<file path="config.mk">
export PLATFORM = ihp-sg13g2
export DESIGN_NAME = uart_cmd_ctrl
export DESIGN_NICKNAME = d
export VERILOG_FILES = /design/src/rtl/uart_pkg.sv /design/src/rtl/uart_frame_timer.sv /design/src/rtl/uart_cmd_ctrl.sv
export SDC_FILE = /design/constraint.sdc
export NUM_CORES = 1
export LEC_CHECK = 0
export BUFFER_PORTS_ARGS = -buffer_cell sg13g2_buf_2
export CORE_ASPECT_RATIO = 0.75
export CORE_UTILIZATION = 36
export CTS_CLUSTER_DIAMETER = 200
export DETAILED_ROUTE_END_ITERATION = 7
export SYNTH_ARGS = -nofsm -noshare
export SYNTH_HDL_FRONTEND = slang
export SYNTH_SLANG_ARGS = --single-unit
</file>
<file path="constraint.sdc">
create_clock -name clk -period 1.9 [get_ports clk]
set_input_delay 0.19 -clock clk [delete_from_list [all_inputs] [get_ports clk]]
set_output_delay 0.19 -clock clk [all_outputs]
set_load 0.02 [all_outputs]
</file>
<file path="src/rtl/uart_pkg.sv">
// Shared constants and types for the UART command-frame controller.
package uart_pkg;

   // Parser position within a 5-byte frame
   typedef enum logic [2:0] {
      ST_IDLE,
      ST_CMD,
      ST_ADDR,
      ST_DATA,
      ST_CHK
   } state_e;

   localparam logic [7:0] HDR      = 8'hA5;
   localparam logic [7:0] CMD_WR   = 8'h01;
   localparam logic [7:0] CMD_BAUD = 8'h02;

   localparam logic [1:0] ERR_NONE = 2'd0;
   localparam logic [1:0] ERR_CHK  = 2'd1;
   localparam logic [1:0] ERR_CMD  = 2'd2;
   localparam logic [1:0] ERR_TMO  = 2'd3;

   localparam logic [2:0] BAUD_MAX = 3'd4;

   // A command is executable if it is a register write, or a baud change
   // whose index names one of the supported rates.
   function automatic logic cmd_valid(input logic [7:0] cmd, input logic [7:0] data);
      return (cmd == CMD_WR) || ((cmd == CMD_BAUD) && (data <= {5'd0, BAUD_MAX}));
   endfunction

endpackage

</file>
<file path="src/rtl/uart_frame_timer.sv">
// Inter-byte timeout counter for the command-frame parser.
module uart_frame_timer #(
   parameter int TIMEOUT_CYCLES = 1_000_000,
   parameter int CNT_W          = 20
) (
   input  logic clk,
   input  logic rst_n,
   input  logic clr,
   input  logic run,
   output logic expired
);

   // The count lags elapsed cycles by one (it is 0 in the cycle after the
   // clearing byte), and expiry is flagged one cycle before the error must be
   // visible so the registered error lands exactly TIMEOUT_CYCLES after the
   // last byte.
   localparam logic [CNT_W-1:0] LAST = CNT_W'(TIMEOUT_CYCLES - 2);
   localparam logic [CNT_W-1:0] ONE  = CNT_W'(1);

   logic [CNT_W-1:0] cnt;

   // Count while a frame is open; any byte or an idle parser clears it
   always_ff @(posedge clk or negedge rst_n) begin
      if (!rst_n)            cnt <= '0;
      else if (clr || !run)  cnt <= '0;
      else                   cnt <= cnt + ONE;
   end

   // A byte in the expiry cycle takes priority, so it masks the expiry
   assign expired = run && !clr && (cnt == LAST);

endmodule

</file>
<file path="src/rtl/uart_cmd_ctrl.sv">
// Parses A5/CMD/ADDR/DATA/CHK frames from the byte receiver and issues
// register writes or baud-rate changes; single owner of baud_set.
module uart_cmd_ctrl
   import uart_pkg::*;
#(
   parameter int TIMEOUT_CYCLES = 1_000_000,
   parameter int CNT_W          = 20
) (
   input  logic       clk,
   input  logic       rst_n,
   input  logic       rx_done,
   input  logic [7:0] rx_data,
   output logic [2:0] baud_set,
   output logic       reg_wr_en,
   output logic [7:0] reg_addr,
   output logic [7:0] reg_wdata,
   output logic       frame_ok,
   output logic       frame_err,
   output logic [1:0] err_code
);

   state_e     state_q, state_d;
   logic [7:0] cmd_q, addr_q, data_q, sum_q;
   logic       tmo;
   logic       frame_end, chk_ok, cmd_ok;

   logic       wr_en_d, ok_d, err_d;
   logic [1:0] code_d;
   logic [2:0] baud_d;
   logic [7:0] addr_d, wdata_d;

   uart_frame_timer #(
      .TIMEOUT_CYCLES (TIMEOUT_CYCLES),
      .CNT_W          (CNT_W)
   ) u_timer (
      .clk     (clk),
      .rst_n   (rst_n),
      .clr     (rx_done),
      .run     (state_q != ST_IDLE),
      .expired (tmo)
   );

   // State register
   always_ff @(posedge clk or negedge rst_n) begin
      if (!rst_n) state_q <= ST_IDLE;
      else        state_q <= state_d;
   end

   // Next state: advance on each byte, drop back to IDLE on timeout
   always_comb begin
      state_d = state_q;
      if (rx_done) begin
         case (state_q)
            ST_IDLE: state_d = (rx_data == HDR) ? ST_CMD : ST_IDLE;
            ST_CMD:  state_d = ST_ADDR;
            ST_ADDR: state_d = ST_DATA;
            ST_DATA: state_d = ST_CHK;
            ST_CHK:  state_d = ST_IDLE;
            default: state_d = ST_IDLE;
         endcase
      end else if (tmo) begin
         state_d = ST_IDLE;
      end
   end

   // Latch frame fields and accumulate the 8-bit wrapping checksum
   always_ff @(posedge clk or negedge rst_n) begin
      if (!rst_n) begin
         cmd_q  <= '0;
         addr_q <= '0;
         data_q <= '0;
         sum_q  <= '0;
      end else if (rx_done) begin
         case (state_q)
            ST_CMD: begin
               cmd_q <= rx_data;
               sum_q <= rx_data;
            end
            ST_ADDR: begin
               addr_q <= rx_data;
               sum_q  <= sum_q + rx_data;
            end
            ST_DATA: begin
               data_q <= rx_data;
               sum_q  <= sum_q + rx_data;
            end
            default: ;
         endcase
      end
   end

   assign frame_end = rx_done && (state_q == ST_CHK);
   assign chk_ok    = (sum_q == rx_data);
   assign cmd_ok    = cmd_valid(cmd_q, data_q);

   // Output decode: checksum is judged before command validity, and an
   // aborted frame leaves baud/address/data untouched
   always_comb begin
      wr_en_d = 1'b0;
      ok_d    = 1'b0;
      err_d   = 1'b0;
      code_d  = err_code;
      baud_d  = baud_set;
      addr_d  = reg_addr;
      wdata_d = reg_wdata;
      if (frame_end) begin
         if (!chk_ok) begin
            err_d  = 1'b1;
            code_d = ERR_CHK;
         end else if (!cmd_ok) begin
            err_d  = 1'b1;
            code_d = ERR_CMD;
         end else begin
            ok_d = 1'b1;
            if (cmd_q == CMD_WR) begin
               wr_en_d = 1'b1;
               addr_d  = addr_q;
               wdata_d = data_q;
            end else begin
               baud_d = data_q[2:0];
            end
         end
      end else if (tmo) begin
         err_d  = 1'b1;
         code_d = ERR_TMO;
      end
   end

   // Registered outputs
   always_ff @(posedge clk or negedge rst_n) begin
      if (!rst_n) begin
         reg_wr_en <= 1'b0;
         frame_ok  <= 1'b0;
         frame_err <= 1'b0;
         err_code  <= ERR_NONE;
         baud_set  <= 3'd0;
         reg_addr  <= 8'h00;
         reg_wdata <= 8'h00;
      end else begin
         reg_wr_en <= wr_en_d;
         frame_ok  <= ok_d;
         frame_err <= err_d;
         err_code  <= code_d;
         baud_set  <= baud_d;
         reg_addr  <= addr_d;
         reg_wdata <= wdata_d;
      end
   end

endmodule

</file>
# --- Yosys cells after proc, flatten, opt, wreduce, memory -nomap -nowiden ---
# Cells that the tools add are included.
totals:
  ff_bits: 79
  in_bits: 11
  out_inout_bits: 24
op_classes:
  addsub: 2
  order_cmp: 1
  eq_ne: 10
  muxes: 21
  bitwise: 1
  n_reduce_logical: 21
op_table:
  columns: ["op", "count"]
  rows:
  - ["20-bit by 1-bit adder with 20-bit output, second input constant", 1]
  - ["20-bit == test, second input constant", 1]
  - ["20-bit two-way mux", 1]
  - ["8-bit case mux with 2 select lines", 1]
  - ["1-bit two-way mux", 12]
  - ["3-bit case mux with 4 select lines", 1]
  - ["2-bit AND reduction", 5]
  - ["8-bit adder", 1]
  - ["8-bit by 1-bit == test with 1-bit output, second input constant", 1]
  - ["8-bit by 2-bit == test with 1-bit output, second input constant", 1]
  - ["8-bit == test", 1]
  - ["8-bit == test, second input constant", 1]
  - ["8-bit by 3-bit <= comparator with 1-bit output, second input constant", 1]
  - ["2-bit two-way mux", 4]
  - ["4-bit AND reduction", 2]
  - ["3-bit by 2-bit == test with 1-bit output, second input constant", 2]
  - ["3-bit two-way mux", 2]
  - ["2-bit nonzero test", 3]
  - ["1-bit logical AND", 4]
  - ["3-bit by 1-bit == test with 1-bit output, second input constant", 1]
  - ["3-bit == test, second input constant", 1]
  - ["3-bit zero test", 1]
  - ["3-bit inequality test, second input constant", 1]
  - ["3-bit nonzero test", 1]
  - ["4 further kinds", 6]

# --- Longest topological paths before layout ---
# Gate-level depths: netlist (run 1).
depth:
  depth_word: 6
  depth_mapped: 9

# --- Modules after synthesis ---
# A second synthesis (run 1) with hierarchy kept.
unflattened:
  hier_cells: 399
  area_unflattened_um2: 7337.3
modules_own_cells:
  columns: ["mod", "n_inst", "cells_per_inst", "area_per_inst_um2", "seq_area_each_um2"]
  rows:
  - ["uart_cmd_ctrl", 1, 285, 5406.8, 2890.3]
  - ["uart_frame_timer", 1, 114, 1930.5, 979.8]

# --- Least setup slack after synthesis (run 1) ---
# No wires, ideal clock.
synth_path:
  path_kind: "input port to flip-flop"
  startpoint: "input port rx_data[2]"
  endpoint: "register err_code[0]"
  setup_ps: 122
  arrival_ps: 1283
  setup_slack_ps: 495
  cell_stages: 9
  path_buffers: 2
  path_cell_list: "buf_4 xor2_1 nor4_2 nand4_1 nor3_1 buf_8 or2_1 or2_2 mux2_1"
synth_between:
  elab_chain_len: 3
synth_rtl:
  columns: ["element", "line", "rtl"]
  rows:
  - ["start, declared", "uart_cmd_ctrl.sv:12", "input logic [7:0] rx_data,"]
  - ["8-bit == test (*)", "uart_cmd_ctrl.sv:93", "assign chk_ok = (sum_q == rx_data);"]
  - ["3-bit inequality test (no source line) or 2-bit two-way mux (tied branches)", null, null]
  - ["2-bit AND reduction (no source line) or 2-bit two-way mux (tied branches)", null, null]
  - ["end signal, assigned", "uart_cmd_ctrl.sv:143", "err_code <= code_d;"]
  - ["end, declared", "uart_cmd_ctrl.sv:19", "output logic [1:0] err_code"]
# Mark *: on every way between the ends. The rest lies on a longest branch, timed or not.
# A chain may end at the register's enable or synchronous reset.

# --- Final worst setup path (run 1) ---
layout_path:
  startpoint: "register sum_q[7]"
  endpoint: "register reg_addr[3]"
layout_between:
  elab_chain_len: 2
layout_rtl:
  columns: ["element", "line", "rtl"]
  rows:
  - ["start, declared", "uart_cmd_ctrl.sv:23", "logic [7:0] cmd_q, addr_q, data_q, sum_q;"]
  - ["start signal, assigned", "uart_cmd_ctrl.sv:77", "sum_q <= rx_data;"]
  - ["start signal, assigned", "uart_cmd_ctrl.sv:81", "sum_q <= sum_q + rx_data;"]
  - ["start signal, assigned", "uart_cmd_ctrl.sv:85", "sum_q <= sum_q + rx_data;"]
  - ["8-bit == test", "uart_cmd_ctrl.sv:93", null]
  - ["4-bit AND reduction (no source line)", null, null]
  - ["end signal, assigned", "uart_cmd_ctrl.sv:145", "reg_addr <= addr_d;"]
  - ["end, declared", "uart_cmd_ctrl.sv:15", "output logic [7:0] reg_addr,"]
# No other way between the ends.

==> key figures, run 1 <==
Logic synthesis
  – Post-synth net total: 375
  – Mapped cell area: 7007 um^2
  – Xor/xnor share of the synthesized area: 5.593%
  – Seq/Total Area, Yosys: 55.23%
  – Compound-Gate Fraction of Synth Area: 6.521%
  – FF+latch count, synth: 79
  – Mux share of post-synthesis cell area: 11.32%
  – Simple-Gate Fraction of Synth Area: 17.58%
  – Syn Area/Cell: 19.25 um^2
  – Main combinational cell family by area after synthesis: simple AND/OR/NAND/NOR gates
  – Dominant synthesized flop cell: dfrbpq_1
  – Netlist cell types: 31
  – Cell count after synthesis: 364
  – YS warnings: 1

Layout
  – Post-route cell area: 8107 um^2
  – Number of filler cells placed in the layout: 1102
  – Area grow syn2layout: 15.69%
  – Most frequent cells in the layout: dfrbpq_1 (79), nor2_1 (43), mux2_1 (36), buf_2 (35), nand2_1 (30)
  – # diodes: 0
  – Non-filler cells in the finished layout: 429
  – Nets: 441
  – Share of layout cells above drive strength 1: 14.69%
  – Multi-input gate area: 2874 um^2
  – Seq. cell area: 3870 um^2
  – Commonest non-fill, non-tap cell in the layout: dfrbpq_1

Place
  – Placed cells: 411
  – Post-DP Area: 7352 um^2
  – GP Congestion: 0.4602
  – Detailed Place HPWL: 9028 um
  – Port bufs: 34

CTS
  – Clock Sinks: 79
  – Worst-path clk slew: 0.03 ns
  – H-tree levels: 4
  – Setup Buffers After CTS: 0
  – Post-CTS Hold Fix Bufs: 0
  – Post-CTS sizing: 0
  – Longest Clk Path Bufs: 2
  – Total CTS buffers: 17
  – CTS tree: built
  – Latest clock arrival within the worst-skew pair: 0.30 ns
  – Clk root buf: buf_8

Setup path
  – Req. time, crit path: 2.08 ns
  – Setup CP Type: flip-flop to flip-flop
  – CP max FO: 8
  – Slowest Stage Delay on Critical Path: 0.24 ns
  – Setup crit end kind: flip-flop
  – Family with the most delay on the worst path: simple AND/OR/NAND/NOR gates
  – CP arrival: 1.88 ns
  – Worst path buffer plus inverter count: 2
  – Crit start category: flip-flop
  – Critical-path cell list: xnor2_1 > and4_1 > nand4_1 > nor3_1 > buf_2 > buf_1 > mux2_1
  – Slowest-stage cell, CP: dfrbpq_1

Timing
  – Slew margin rel.: 82.72%
  – Max Fclk: 0.5883 GHz
  – Setup violators final: 0
  – Slew Limit Fails: 0
  – Setup_tns: 0 ns
  – Max-fanout violation count: 1
  – Skew final: 0.01546 ns
  – Final Hold Viols: 0
  – Fin crit share: 89.46%
  – Min Tclk post-route: 1.700 ns
  – RSZ-0062 raised after global routing: false
  – Actual slew at the worst max-slew pin: 0.4333 ns

Detailed routing
  – ANT nets after route: 0
  – WL per Instance: 28.33 um
  – DRC: 0
  – Via/cell ratio: 6.410
  – Starting DRT DRC Count: 215
  – TritonRoute pass-1 iters: 4
  – Via count: 2750
  – Final WL: 12150 um

Power and ir drop
  – Pleak: 723.0 nW
  – Worst VDD drop: 0.005149 V
  – Total chip power: 5.584 mW
  – Seq pwr share: 52.8%
  – P per Cell Area: 688.8 nW/um^2
  – Internal Pwr Total: 4.399 mW
  – P_sw: 1.184 mW
  – Clock power frac: 32.2%
  – Combinational cell fraction of total power: 15.0%
  – Switching share of power: 21.21%

Global route
  – Number of global-route vias before repair: 3010
  – First-pass GRT wire length: 19360 um
  – Pin count of the biggest net entering global routing: 17
  – Initial antenna violation count: 0
  – Total grt overflow: 0
  – Tot GR Track Use: 5.604%

Floorplanning
  – Core area: 18840 um^2
  – Rows: 31
  – Tap cells: 0
  – Die area: 30560 um^2
  – Chip width: 196.1 um
  – Initial core utilization: 37.19%
  – Boundary pin count: 35
  – Height of the chip: 155.8 um

Outcome
  – Status: complete, but fails checks
  – Failing checks: fanout limit

Run
  – Max-cap violations: 0

Worst hold path
  – Hold Crit Class: input pin to flip-flop
[worst paths after layout]
path	cells past startpoint	slack [ns]	start	endpoint
max	7	0.20	sum_q[7]	reg_addr[3]
min	3	0.11	rx_done	cmd_q[4]
max reg2reg	7	0.20	sum_q[7]	reg_addr[3]
min reg2reg	2	0.28	cmd_q[3]	cmd_q[3]
max in group asynchronous	3	1.27	rst_n	u_timer.cnt[6]
min in group asynchronous	1	0.13	rst_n	u_timer.cnt[0]
[worst reg2reg max path, stage by stage, from the launching register on]
cell and delay [ns]:
dfrbpq_1 0.24, xnor2_1 0.17, and4_1 0.21, nand4_1 0.18
nor3_1 0.20, buf_2 0.18, buf_1 0.21, mux2_1 0.21
[power by group through the flow]
stage          clock network, mW  registers [mW]  logic (mW)
2_1_floorplan                  0            2.89       0.660
3_3_place_gp                   0            2.96       0.809
3_5_place_dp                   0            2.97       0.834
4_1_cts                     1.82            2.95       0.836
5_1_grt                     1.89            2.99       0.937
6_report                    1.80            2.95       0.838
[per-layer routing]
layer,global-route usage (%),wire [um],vias to the layer above
Metal5,0,12,-
Metal4,0.1193,164,2
Metal3,9.781,6037,30
Metal2,12.87,5937,1264
Metal1,-,-,1454
[sequential cells by signal, indices dropped and copies added, names as in the netlist]
signal and cells:
addr_q 8, baud_set 3, cmd_q 8, data_q 8, err_code 2, frame_err 1
frame_ok 1, reg_addr 8, reg_wdata 8, reg_wr_en 1, state_q 3, sum_q 8
u_timer.cnt 20
[cell families after synthesis]
logic type             count (synthesis)
multiplexers                          43
AND/OR/NAND/NOR                      139
AO/OA/AOI/OAI                         44
flip-flops                            79
buffers and inverters                 32
XOR/XNOR                              27
[synthesized netlist by cell type (4+ instances only)]
master    instances  area share, %
dfrbpq_1         79             55
nor2_1           43            4.5
mux2_1           36            9.3
nand2_1          30            3.1
o21ai_1          21            2.7
inv_1            16            1.2
xor2_1           16            3.3
nand3_1          13            1.7
xnor2_1          11            2.3
nand4_1          10            1.6
a22oi_1           8            1.2
buf_1             8           0.83
mux2_2            7            2.0
nor3_1            7           0.91
a21o_1            6            1.1
nor4_1            6           0.93
a21oi_1           5           0.65
nand2b_1          5           0.65
or2_1             5           0.65
a221oi_1          4           0.83
and2_1            4           0.52
and4_1            4           0.83
[per-stage QoR]
step / utilization, % / setup slack (ns) / hold slack [ns]
after floorplan: - / 0.4946 / 0.2606
after global placement: 39.02 / 0.2138 / 0.2750
after detailed placement: 39.02 / 0.2107 / 0.2798
after CTS: 43.02 / 0.2038 / 0.1072
after global routing: 43.02 / 0.07879 / 0.1097
final: 43.02 / 0.2002 / 0.1149
[area by class of cell]
class	instances	share of cell area, %
Timing Repair Buffer	63	6.423
Clock inverter	1	0.06714
Clock buffer	17	9.244
Sequential cell	79	47.74
Inverter	16	1.074
Multi-Input combinational cell	253	35.45
Power figures use the tool's default switching activity.
==> run 2, diff against run 1 <==
--- a/config.mk
+++ b/config.mk
@@ -7,5 +7,5 @@
 export LEC_CHECK = 0
 export BUFFER_PORTS_ARGS = -buffer_cell sg13g2_buf_2
-export CORE_ASPECT_RATIO = 0.75
+export CORE_ASPECT_RATIO = 1.5
 export CORE_UTILIZATION = 36
 export CTS_CLUSTER_DIAMETER = 200
==> constraint.sdc (replaced) <==
create_clock -name clk -period 1.9 [get_ports clk]
set_input_delay 0.57 -clock clk [delete_from_list [all_inputs] [get_ports clk]]
set_output_delay 0.57 -clock clk [all_outputs]
set_load 0.02 [all_outputs]
==> run 2 against run 1 <==
Against the previous run: the run still ends with fanout limit unresolved; non-clock buffer count up 18; clock-buffer cell count unchanged; sequential cell count unchanged; fmax up 6.2%; power up 0.39%; sequential power about the same; worst hold slack better by 0.17 ns; combinational power up 6.2%.
==> key figures, run 2 (synthesis results as in run 1) <==
CTS
  – Worst-path clk slew: 0.03 ns
  – Clk root buf: buf_8
  – Latest clock arrival within the worst-skew pair: 0.29 ns
  – Post-CTS Hold Fix Bufs: 0
  – Setup Buffers After CTS: 0
  – Post-CTS sizing: 0
  – CTS tree: built
  – H-tree levels: 4
  – Clock Sinks: 79
  – Total CTS buffers: 17
  – Longest Clk Path Bufs: 2

Setup path
  – CP max FO: 6
  – CP arrival: 1.77 ns
  – Crit start category: flip-flop
  – Setup crit end kind: flip-flop
  – Req. time, crit path: 2.07 ns
  – Setup CP Type: flip-flop to flip-flop

Global route
  – Initial antenna violation count: 0
  – Pin count of the biggest net entering global routing: 17
  – Tot GR Track Use: 5.951%
  – Total grt overflow: 0
  – Number of global-route vias before repair: 2921
  – First-pass GRT wire length: 20060 um

Timing
  – Fin crit share: 84.25%
  – Final Hold Viols: 0
  – Skew final: 0.007899 ns
  – Slew Limit Fails: 0
  – RSZ-0062 raised after global routing: false
  – Min Tclk post-route: 1.601 ns
  – Setup violators final: 0
  – Max Fclk: 0.6247 GHz
  – Max-fanout violation count: 1
  – Slew margin rel.: 83.10%
  – Actual slew at the worst max-slew pin: 0.4238 ns

Power and ir drop
  – Internal Pwr Total: 4.425 mW
  – Pleak: 713.3 nW
  – Clock power frac: 31.8%
  – Seq pwr share: 52.4%
  – Combinational cell fraction of total power: 15.9%
  – P per Cell Area: 679.1 nW/um^2
  – P_sw: 1.181 mW
  – Switching share of power: 21.06%
  – Worst VDD drop: 0.02665 V

Layout
  – Share of layout cells above drive strength 1: 14.99%
  – Commonest non-fill, non-tap cell in the layout: dfrbpq_1
  – Non-filler cells in the finished layout: 447
  – Biggest register: u_timer.cnt
  – Nets: 459
  – Max reg flops: 20
  – Final Core Density: 43.82%
  – # diodes: 0
  – Post-route cell area: 8256 um^2
  – Area grow syn2layout: 17.81%
  – Most frequent cells in the layout: dfrbpq_1 (79), nor2_1 (43), buf_1 (42), buf_2 (37), mux2_1 (36)

Floorplanning
  – Boundary pin count: 35
  – Core area: 18840 um^2
  – Tap cells: 0
  – Height of the chip: 205.9 um
  – Initial core utilization: 37.19%
  – Chip width: 148.9 um
  – Rows: 44
  – Die area: 30660 um^2

Place
  – Post-DP Area: 7501 um^2
  – Port bufs: 34
  – Placed cells: 429
  – GP Congestion: 0.4681
  – Detailed Place HPWL: 9956 um

Worst hold path
  – Hold Crit Class: flip-flop to flip-flop

Detailed routing
  – DRC: 0
  – Starting DRT DRC Count: 146
  – Final WL: 12760 um
  – TritonRoute pass-1 iters: 4
  – Via count: 2869
  – ANT nets after route: 0
  – Via/cell ratio: 6.418
  – WL per Instance: 28.54 um

Outcome
  – Status: complete, but fails checks
  – Failing checks: fanout limit

Run
  – Max-cap violations: 0
run 2: layout make-up:
cell class | count | area [um^2]
Multi-Input combinational cell | 253 | 2874
Fill cell | 1106 | 10590
Timing Repair Buffer | 81 | 669.5
Sequential cell | 79 | 3870
Clock inverter | 1 | 5.443
Inverter | 16 | 87.09
Clock buffer | 17 | 749.3
run 2: power by group through the flow:
stage | Clock [mW] | Sequential [mW] | Combinational (mW)
detailed placement | 0 | 2.96 | 0.886
finish | 1.78 | 2.94 | 0.890
CTS | 1.80 | 2.94 | 0.890
global route | 1.87 | 2.97 | 0.976
floorplan | 0 | 2.89 | 0.660
global placement | 0 | 2.95 | 0.853
run 2: worst max-delay path, stage by stage (launching register included):
cell	delay, ns
dfrbpq_1	0.23
nand4_1	0.18
nor4_1	0.34
and4_1	0.27
and2_1	0.15
nand4_1	0.15
xnor2_1	0.12
nor2_1	0.05
run 2: per-stage QoR:
step	setup WS [ns]	power (mW)	hold WS, ns	setup TNS (ns)
floorplan	0.1146	3.552	0.2606	0
global placement	0.02508	3.805	0.2685	0
detailed placement	-0.0003658	3.844	0.2775	-0.0003658
CTS	0.3220	5.633	0.2852	0
global route	0.2031	5.822	0.3084	0
finish	0.2992	5.606	0.2872	0
run 2: path summary, 6_finish.rpt:
path | cells past startpoint | endpoint | slack [ns] | start
worst max-delay path | 7 | u_timer.cnt[19] | 0.30 | u_timer.cnt[1]
worst min-delay path | 2 | cmd_q[5] | 0.29 | cmd_q[5]
worst max register to register | 7 | u_timer.cnt[19] | 0.30 | u_timer.cnt[1]
worst min register to register | 2 | cmd_q[5] | 0.29 | cmd_q[5]
max in group asynchronous | 3 | u_timer.cnt[5] | 0.88 | rst_n
min in group asynchronous | 1 | data_q[4] | 0.52 | rst_n
run 2: per-layer routing:
metal / up-vias / part of all wire, % / wire length (um) / GRT usage (%)
Metal4: 2 / 2.9 / 375 / 0
Metal5: - / 0.055 / 7 / 0
Metal1: 1496 / - / - / -
Metal3: 58 / 37 / 4727 / 7.998
Metal2: 1313 / 60 / 7646 / 16.73
